--- config.mk ---
export PLATFORM = ihp-sg13g2
export DESIGN_NAME = regfile_sb_flat
export DESIGN_NICKNAME = d
export VERILOG_FILES = /design/src/rtl/regfile_sb_if.sv /design/src/rtl/regfile_sb.sv /design/src/flat_wrapper.sv
export SDC_FILE = /design/constraint.sdc
export NUM_CORES = 2
export LEC_CHECK = 0
export BUFFER_PORTS_ARGS = -buffer_cell sg13g2_buf_2
export CAP_MARGIN = 20
export CELL_PAD_IN_SITES_DETAIL_PLACEMENT = 0
export CELL_PAD_IN_SITES_GLOBAL_PLACEMENT = 1
export CORE_ASPECT_RATIO = 1.25
export CORE_MARGIN = 20
export CORE_UTILIZATION = 24
export CTS_CLUSTER_DIAMETER = 120
export CTS_CLUSTER_SIZE = 4
export DETAILED_ROUTE_END_ITERATION = 12
export GPL_TIMING_DRIVEN = 0
export PLACE_DENSITY_LB_ADDON = 0.1
export SLEW_MARGIN = 20
export SYNTH_ARGS = -nofsm -noshare
export SYNTH_HDL_FRONTEND = slang
export SYNTH_SLANG_ARGS = --single-unit
--- constraint.sdc ---
create_clock -name clk_i -period 1.6 [get_ports clk_i]
set_clock_uncertainty 0.05 [all_clocks]
set_input_delay 0.16 -clock clk_i [delete_from_list [all_inputs] [get_ports clk_i]]
set_output_delay 0.16 -clock clk_i [all_outputs]
set_load 0.02 [all_outputs]
--- src/rtl/regfile_sb_if.sv ---
// regfile_sb_if: write-back and decode signals between the pipeline and the
// register file.
//   master: pipeline side; drives write-back, read addresses and load issue,
//           receives read data and stall.
//   slave : register file side.
interface regfile_sb_if;
  localparam int unsigned XLEN = 32;
  localparam int unsigned AW   = 5;

  logic [AW-1:0]   WB_reg_write_address_i;
  logic [XLEN-1:0] WB_reg_write_data_i;
  logic            WB_ctrl_reg_write_i;
  logic [AW-1:0]   ID_rs_address_i;
  logic [AW-1:0]   ID_rt_address_i;
  logic [XLEN-1:0] ID_rs_data_o;
  logic [XLEN-1:0] ID_rt_data_o;
  logic            ID_load_issue_i;
  logic [AW-1:0]   ID_load_rd_i;
  logic            ID_stall_o;

  modport master (
    output WB_reg_write_address_i, WB_reg_write_data_i, WB_ctrl_reg_write_i,
    output ID_rs_address_i, ID_rt_address_i, ID_load_issue_i, ID_load_rd_i,
    input  ID_rs_data_o, ID_rt_data_o, ID_stall_o
  );

  modport slave (
    input  WB_reg_write_address_i, WB_reg_write_data_i, WB_ctrl_reg_write_i,
    input  ID_rs_address_i, ID_rt_address_i, ID_load_issue_i, ID_load_rd_i,
    output ID_rs_data_o, ID_rt_data_o, ID_stall_o
  );
endinterface

--- src/rtl/regfile_sb.sv ---
// regfile_sb: 32 x 32-bit architectural register file with a load-use
// scoreboard for the decode stage.
//   clk_i   : clock, all state changes on the rising edge
//   n_rst_i : synchronous active-low reset (clears registers and busy bits)
//   bus     : regfile_sb_if.slave -- write-back port, two combinational read
//             ports, load issue and combinational decode stall.
// Optional feature: define REGFILE_BYPASS_EN for write-through forwarding of
// the write-back data onto matching read ports, with stall relief.
module regfile_sb (
  input  logic         clk_i,
  input  logic         n_rst_i,
  regfile_sb_if.slave  bus
);
  localparam int unsigned NREG = 32;
  localparam int unsigned XLEN = 32;
  localparam int unsigned AW   = 5;

  logic [XLEN-1:0] regs_q [NREG];
  logic [NREG-1:0] busy_q;
  logic [NREG-1:0] busy_d;

  logic            wb_we_c;
  logic            rs_fwd_c;
  logic            rt_fwd_c;
  logic            rs_wait_c;
  logic            rt_wait_c;
  logic            stall_c;

  // A write to r0 is a no-op for both storage and forwarding.
  assign wb_we_c = bus.WB_ctrl_reg_write_i && (bus.WB_reg_write_address_i != AW'(0));

  // Forwarding hits: a read port matching the in-flight write-back.
  always_comb begin
    rs_fwd_c = 1'b0;
    rt_fwd_c = 1'b0;
`ifdef REGFILE_BYPASS_EN
    rs_fwd_c = wb_we_c && (bus.WB_reg_write_address_i == bus.ID_rs_address_i);
    rt_fwd_c = wb_we_c && (bus.WB_reg_write_address_i == bus.ID_rt_address_i);
`endif
  end

  // Read ports: r0 is hard zero, forwarded data beats array contents.
  always_comb begin
    bus.ID_rs_data_o = regs_q[bus.ID_rs_address_i];
    bus.ID_rt_data_o = regs_q[bus.ID_rt_address_i];
    if (rs_fwd_c) bus.ID_rs_data_o = bus.WB_reg_write_data_i;
    if (rt_fwd_c) bus.ID_rt_data_o = bus.WB_reg_write_data_i;
    if (bus.ID_rs_address_i == AW'(0)) bus.ID_rs_data_o = XLEN'(0);
    if (bus.ID_rt_address_i == AW'(0)) bus.ID_rt_data_o = XLEN'(0);
  end

  // Stall: a busy operand that is not being delivered this cycle.
  always_comb begin
    rs_wait_c = busy_q[bus.ID_rs_address_i] && (bus.ID_rs_address_i != AW'(0)) && !rs_fwd_c;
    rt_wait_c = busy_q[bus.ID_rt_address_i] && (bus.ID_rt_address_i != AW'(0)) && !rt_fwd_c;
    stall_c   = rs_wait_c || rt_wait_c;
  end

  assign bus.ID_stall_o = stall_c;

  // Scoreboard next state: clear on write-back, then set on an accepted
  // issue so a younger load to the same register wins.
  always_comb begin
    busy_d = busy_q;
    if (bus.WB_ctrl_reg_write_i) begin
      busy_d[bus.WB_reg_write_address_i] = 1'b0;
    end
    if (bus.ID_load_issue_i && !stall_c && (bus.ID_load_rd_i != AW'(0))) begin
      busy_d[bus.ID_load_rd_i] = 1'b1;
    end
    busy_d[0] = 1'b0;
  end

  always_ff @(posedge clk_i) begin
    if (!n_rst_i) begin
      busy_q <= '0;
    end else begin
      busy_q <= busy_d;
    end
  end

  // Register array; r0 is only ever written by reset.
  always_ff @(posedge clk_i) begin
    if (!n_rst_i) begin
      for (int i = 0; i < int'(NREG); i++) begin
        regs_q[i] <= XLEN'(0);
      end
    end else if (wb_we_c) begin
      regs_q[bus.WB_reg_write_address_i] <= bus.WB_reg_write_data_i;
    end
  end
endmodule

--- src/flat_wrapper.sv ---
// flat-port wrapper written by rule: the top's interface ports become plain ports
module regfile_sb_flat 
  (clk_i, n_rst_i, bus_WB_reg_write_address_i, bus_WB_reg_write_data_i, bus_WB_ctrl_reg_write_i, bus_ID_rs_address_i, bus_ID_rt_address_i, bus_ID_load_issue_i, bus_ID_load_rd_i, bus_ID_rs_data_o, bus_ID_rt_data_o, bus_ID_stall_o);
  regfile_sb_if bus_i ();
  input  logic clk_i;
  input  logic n_rst_i;
  input wire logic [$bits(bus_i.WB_reg_write_address_i)-1:0] bus_WB_reg_write_address_i;
  input wire logic [$bits(bus_i.WB_reg_write_data_i)-1:0] bus_WB_reg_write_data_i;
  input wire logic [$bits(bus_i.WB_ctrl_reg_write_i)-1:0] bus_WB_ctrl_reg_write_i;
  input wire logic [$bits(bus_i.ID_rs_address_i)-1:0] bus_ID_rs_address_i;
  input wire logic [$bits(bus_i.ID_rt_address_i)-1:0] bus_ID_rt_address_i;
  input wire logic [$bits(bus_i.ID_load_issue_i)-1:0] bus_ID_load_issue_i;
  input wire logic [$bits(bus_i.ID_load_rd_i)-1:0] bus_ID_load_rd_i;
  output wire logic [$bits(bus_i.ID_rs_data_o)-1:0] bus_ID_rs_data_o;
  output wire logic [$bits(bus_i.ID_rt_data_o)-1:0] bus_ID_rt_data_o;
  output wire logic [$bits(bus_i.ID_stall_o)-1:0] bus_ID_stall_o;
  assign bus_i.WB_reg_write_address_i = bus_WB_reg_write_address_i;
  assign bus_i.WB_reg_write_data_i = bus_WB_reg_write_data_i;
  assign bus_i.WB_ctrl_reg_write_i = bus_WB_ctrl_reg_write_i;
  assign bus_i.ID_rs_address_i = bus_ID_rs_address_i;
  assign bus_i.ID_rt_address_i = bus_ID_rt_address_i;
  assign bus_i.ID_load_issue_i = bus_ID_load_issue_i;
  assign bus_i.ID_load_rd_i = bus_ID_load_rd_i;
  assign bus_ID_rs_data_o = bus_i.ID_rs_data_o;
  assign bus_ID_rt_data_o = bus_i.ID_rt_data_o;
  assign bus_ID_stall_o = bus_i.ID_stall_o;
  regfile_sb u_core (.clk_i(clk_i), .n_rst_i(n_rst_i), .bus(bus_i));
endmodule
**Word-level counts from Yosys, hierarchy flattened**

Memory sizes are Yosys's and may differ from the RTL's.
Cells that the tools add are included.
Widths: inputs -> output; s select.

- Output and inout port bits: 65
- Register bits after elaboration: 32
- Word-level logic and storage cells: 47
- Input port bits: 56
- Bits in latches: 0
- Bits in writable memories: 1024
- ROM bits: 0
- Memories: 1

Memory list:

| memory | depth | width | read ports | clocked after memory_dff | write ports | line | source |
|---|---|---|---|---|---|---|---|
| u_core.regs_q | 32 | 32 | 2 | 0 | 32 | regfile_sb.sv:18 | `logic [XLEN-1:0] regs_q [NREG];` |

- Multipliers: 0
- Add/subtract/negate cells: 0
- Magnitude comparators: 6
- Reduce and logical (&&, ||, !) cells: 16
- Bitwise logic cells: 3
- Multiplexer cells: 19
- Shift-type cells: 0
- Eq/ne operators: 0
- Divide/modulo/power cells: 0

Operators by type and width:

| operator | number |
|---|---|
| $mux 32 | 5 |
| $and 32x32->32 | 1 |
| $not 32->32 | 1 |
| $or 32x32->32 | 1 |
| $reduce_or 32->1 | 1 |
| $lt 5x6->1 const B | 4 |
| $reduce_bool 5->1 | 4 |
| $bmux 1 s5 | 2 |
| $demux 1 s5 | 2 |
| $ge 5x1->1 const B | 2 |
| $logic_not 5->1 | 2 |
| $mux 1 | 9 |
| $logic_and 1x1->1 | 7 |
| $mux 5 | 1 |
| $logic_not 1->1 | 1 |
| $logic_or 1x1->1 | 1 |

**Depth between registers and ports, before layout**

- Depth in word-level cells: 9
- Depth in mapped cells: 11
- Mapped depth without buffers: 6

**Least setup slack after synthesis**

OpenSTA, ideal clock, no wires.

- Path type: input to output
- Start point: in bus_ID_rs_address_i[0]
- End point: out bus_ID_rs_data_o[15]
- Buffers on the path: 5
- Data arrival time: 1.231 ns
- Data required time: 1.390 ns
- Setup slack: 0.159 ns
- Cell stages on the path: 8
- Cell sequence: buf_8 buf_16 buf_8 buf_8 buf_4 mux4_1 mux4_1 mux2_1

- Longest elaborated chain between the ends: 2
- Elaborated cells between the ends (all ways): 3
- Those cells by class: 1 x mux; 1 x reduce/logical; 1 x memory

RTL lines:

| item | line | source |
|---|---|---|
| start, declared | flat_wrapper.sv:10 | `input wire logic [$bits(bus_i.ID_rs_address_i)-1:0] bus_ID_rs_address_i;` |
| $mem_v2 32x32 or $logic_not 5->1 (tied branches) | -- |  |
| $mux 32 * | regfile_sb.sv:48 | `if (bus.ID_rs_address_i == AW'(0)) bus.ID_rs_data_o = XLEN'(0);` |
| end, declared | flat_wrapper.sv:14 | `output wire logic [$bits(bus_i.ID_rs_data_o)-1:0] bus_ID_rs_data_o;` |

Every way passes the cells marked *; elsewhere a longest branch is shown, timed or not.

**Worst setup path after layout**

- Start point: in bus_ID_rt_address_i[1]
- End point: out bus_ID_rt_data_o[27]

- Longest elaborated chain between the ends: 2
- Elaborated cells between the ends (all ways): 3
- Those cells by class: 1 x mux; 1 x reduce/logical; 1 x memory

RTL lines:

| item | line | source |
|---|---|---|
| start, declared | flat_wrapper.sv:11 | `input wire logic [$bits(bus_i.ID_rt_address_i)-1:0] bus_ID_rt_address_i;` |
| $mem_v2 32x32 or $logic_not 5->1 (tied branches) | -- |  |
| $mux 32 * | regfile_sb.sv:49 | `if (bus.ID_rt_address_i == AW'(0)) bus.ID_rt_data_o = XLEN'(0);` |
| end, declared | flat_wrapper.sv:15 | `output wire logic [$bits(bus_i.ID_rt_data_o)-1:0] bus_ID_rt_data_o;` |

Marked as above.

==> results.cfg <==
[clock_tree]
cts_tree = done
clockRootBuffer = buf_16
cts.path.max_buffers = 4
cts_made_buffers = 330
clk_latency_ns = 0.45
path_clk_slew_ns = 0.02
cts.sinks = 1023
h-tree-depth = 6

[final_layout]
final_cell_mix = 1661 x nand2_1, 1023 x tiehi, 976 x dfrbpq_1, 942 x o21ai_1, 680 x buf_1
final_common_cell = nand2_1
fin_area_um2 = 151000
drive_above_1_share = 0.181
nets = 8368
area_growth_syn_to_layout_pct = 37.9

[grt]
grt.total_usage = 0.149
grt_pass1_wl_um = 746000
grt_max_degree = 9
antenna_found_initial = 26
grt_pass1_vias = 54400
grt-ovfl-total = 0

[place]
placed_area_um2 = 122000
gp_congestion = 0.564
io_buffers = 69
dp_hpwl_um = 520000

[timing]
rsz0062_at_grt = true
drv_fanout = 2
holdWs_ns = 0.156
final_max_slew_viol_count = 0
fmax_ghz = 0.418
finalWorstSetupSlack_ns = -0.790
period_share = 1.49
setup_viol = 466
finalHoldViolCount = 0
worst_pin_slew_ns = 0.771
fin_crit_ns = 2.39
slew_headroom = 0.693

[synthesis]
synth_compound_area_frac = 0.124
synth_warnings = 1
postSynthAreaPerCell_um2 = 18.4
synth_area_um2 = 110000
synth_comb_area_leader = multiplexers
synth_cell_types = 34
synth_top_cell_area_share = 0.457
netlist_top_cells_area = dfrbpq_1 46%, mux4_1 16%, nand2_1 11%
yosys.area.top_type = dfrbpq_1
seq_area_frac_synth = 0.457
synthMuxAreaShare = 0.181
synth_xor_area_frac = 0
netlist_instances = 5967
synth_simple_gate_area_share = 0.143
synth-seq-cells = 1023

[floorplan]
die_area_um2 = 513000
fp.dieH_um = 796
row_count = 199
ios = 121
fp.dieW_um = 645
initial_core_util = 0.241
taps = 0
core_area_um2 = 455000

[critical_path]
rrSetupSlack_ns = 0.01
crit_required_ns = 1.39
r2r_cells = 11
reg2reg_from = u_core.busy_q[28]
worstSetupPathType = input port to output pin
worstPathArrival_ns = 2.18
timing.rr.end = u_core.busy_q[26]
start_kind = input port
critPathCaptureType = output pin
worstPathMaxFanout = 8

[status]
violations = max-fanout violations, negative setup slack
status = finished, violations left

[min_path]
hold_start = bus_WB_reg_write_address_i[1]
hold_depth = 5
min_to = u_core.regs_q[4][0]
hp-class = input port to register

[detailed_routing]
vias = 60500
wl_metal2_um = 293000
routed-wl-metal3_um = 242000
drc = 0
drt_wl_total_um = 616000
ant_nets = 0
metal4_length_um = 78500
dr.pass1.iters = 5
drt-wirelength-per-cell_um = 74.0
avgViaCountPerCell = 7.26
drtIter0Drc = 7851

[pwr]
power_leakage_nw = 20100
p_per_area_nw_per_um2 = 570
peakVddDrop_uv = 14100
p_total_mw = 86.3

[flow_run]
drv_cap = 0
-- stage by stage --
stage | setup TNS (ns) | worst slack (ns) | instances | util
after CTS | -47.28 | -0.893 | 8264 | 0.329
after global routing | -42.39 | -0.807 | 8323 | 0.333
after floorplan | 0 | 0.159 | 6989 | -
after detailed placement | -1007.75 | -3.56 | 7676 | 0.269
final | -52.43 | -0.790 | 8329 | 0.333
after global placement | -90.29 | -1.51 | 7058 | 0.259
-- where the power goes --
part / switching [mW] / internal (mW)
combinational: 4.77 / 3.42
sequential: 0.102 / 34.9
clock: 12.6 / 30.5
-- repair_timing --
action / CTS / global route
hold endpoints to repair: 148 / 0
gates resized for setup: 1034 / 271
hold buffers: 46 / 0
endpoints found under the setup margin: 878 / 403
setup buffers: 202 / 75
pin swaps: 95 / 132
-- flip-flops by register name, summed over array words and instances (netlist names) --
| name | cells |
|---|---|
| u_core.busy_q | 31 |
| u_core.regs_q | 992 |
-- worst max-delay path, cell delays in order --
cell      delay (ns)
buf_16          0.05
buf_16          0.06
buf_1           0.08
nor3_2          0.06
buf_8           0.11
buf_8           0.11
buf_8           0.13
buf_8           0.12
buf_4           0.15
a22oi_1         0.11
a21oi_1         0.11
a221oi_1        0.41
a21oi_2         0.33
buf_8           0.16
-- final cells by class --
| class | instances | area (um^2) |
|---|---|---|
| clock inverter | 3 | 20.0 |
| sequential | 1023 | 50200 |
| antenna | 9 | 49.0 |
| timing repair buffer | 999 | 15600 |
| clock buffer | 337 | 15300 |
| inverter | 187 | 1020 |
| multi-input combinational | 4044 | 49600 |
| fill | 29200 | 303000 |
| buffer | 704 | 12100 |
| tie | 1023 | 7420 |
-- cells in the mapped netlist --
| library cell | count |
|---|---|
| mux4_1 | 453 |
| tiehi | 1 |
| buf_4 | 137 |
| inv_2 | 1 |
| and4_1 | 6 |
| nor2_2 | 3 |
| nand4_1 | 20 |
| nand2_2 | 2 |
| nor3_1 | 26 |
| buf_16 | 7 |
| a22oi_1 | 229 |
| inv_1 | 186 |
| nor2_1 | 38 |
| nand2b_1 | 13 |
| buf_2 | 172 |
| buf_1 | 223 |
| nor2b_1 | 52 |
| a21o_1 | 3 |
| or2_1 | 13 |
| nand2_1 | 1668 |
| nor4_2 | 1 |
| a221oi_1 | 83 |
| o21ai_1 | 942 |
| dfrbpq_1 | 1023 |
| and2_1 | 31 |
| buf_8 | 173 |
| or3_1 | 1 |
| nand3_1 | 148 |
| a21oi_1 | 144 |
| nor2b_2 | 3 |
| nor4_1 | 17 |
| mux2_1 | 142 |
| and3_1 | 5 |
| or4_1 | 1 |
-- worst max-delay path by stage --
stage,depth (start not counted),startpoint,endpoint
3_3_place_gp,9,bus_ID_rt_address_i[1],bus_ID_rt_data_o[12]
4_1_cts,14,bus_ID_rt_address_i[1],bus_ID_rt_data_o[29]
2_1_floorplan,8,bus_ID_rs_address_i[0],bus_ID_rs_data_o[15]
5_1_grt,15,bus_ID_rt_address_i[1],bus_ID_rt_data_o[17]
3_5_place_dp,14,bus_ID_rt_address_i[1],bus_ID_rt_data_o[25]
6_report,14,bus_ID_rt_address_i[1],bus_ID_rt_data_o[27]
-- metal layers --
metal | vias up | part of all wire | track usage
Metal3 | 3970 | 0.39 | 0.213
Metal1 | 26100 | - | -
Metal4 | 288 | 0.13 | 0.0401
Metal2 | 30100 | 0.48 | 0.361
Metal5 | - | 0.0055 | 0.00138
-- logic make-up (layout without fill, tap and decap cells) --
group                  after synthesis  count (layout)
flip-flops                        1023            1023
AO/OA/AOI/OAI                     1401            1401
buffers and inverters              899            2230
other                                1            1032
multiplexers                       595             595
AND/OR/NAND/NOR                   2048            2048
Note: power is estimated with default switching activity, not from simulation.
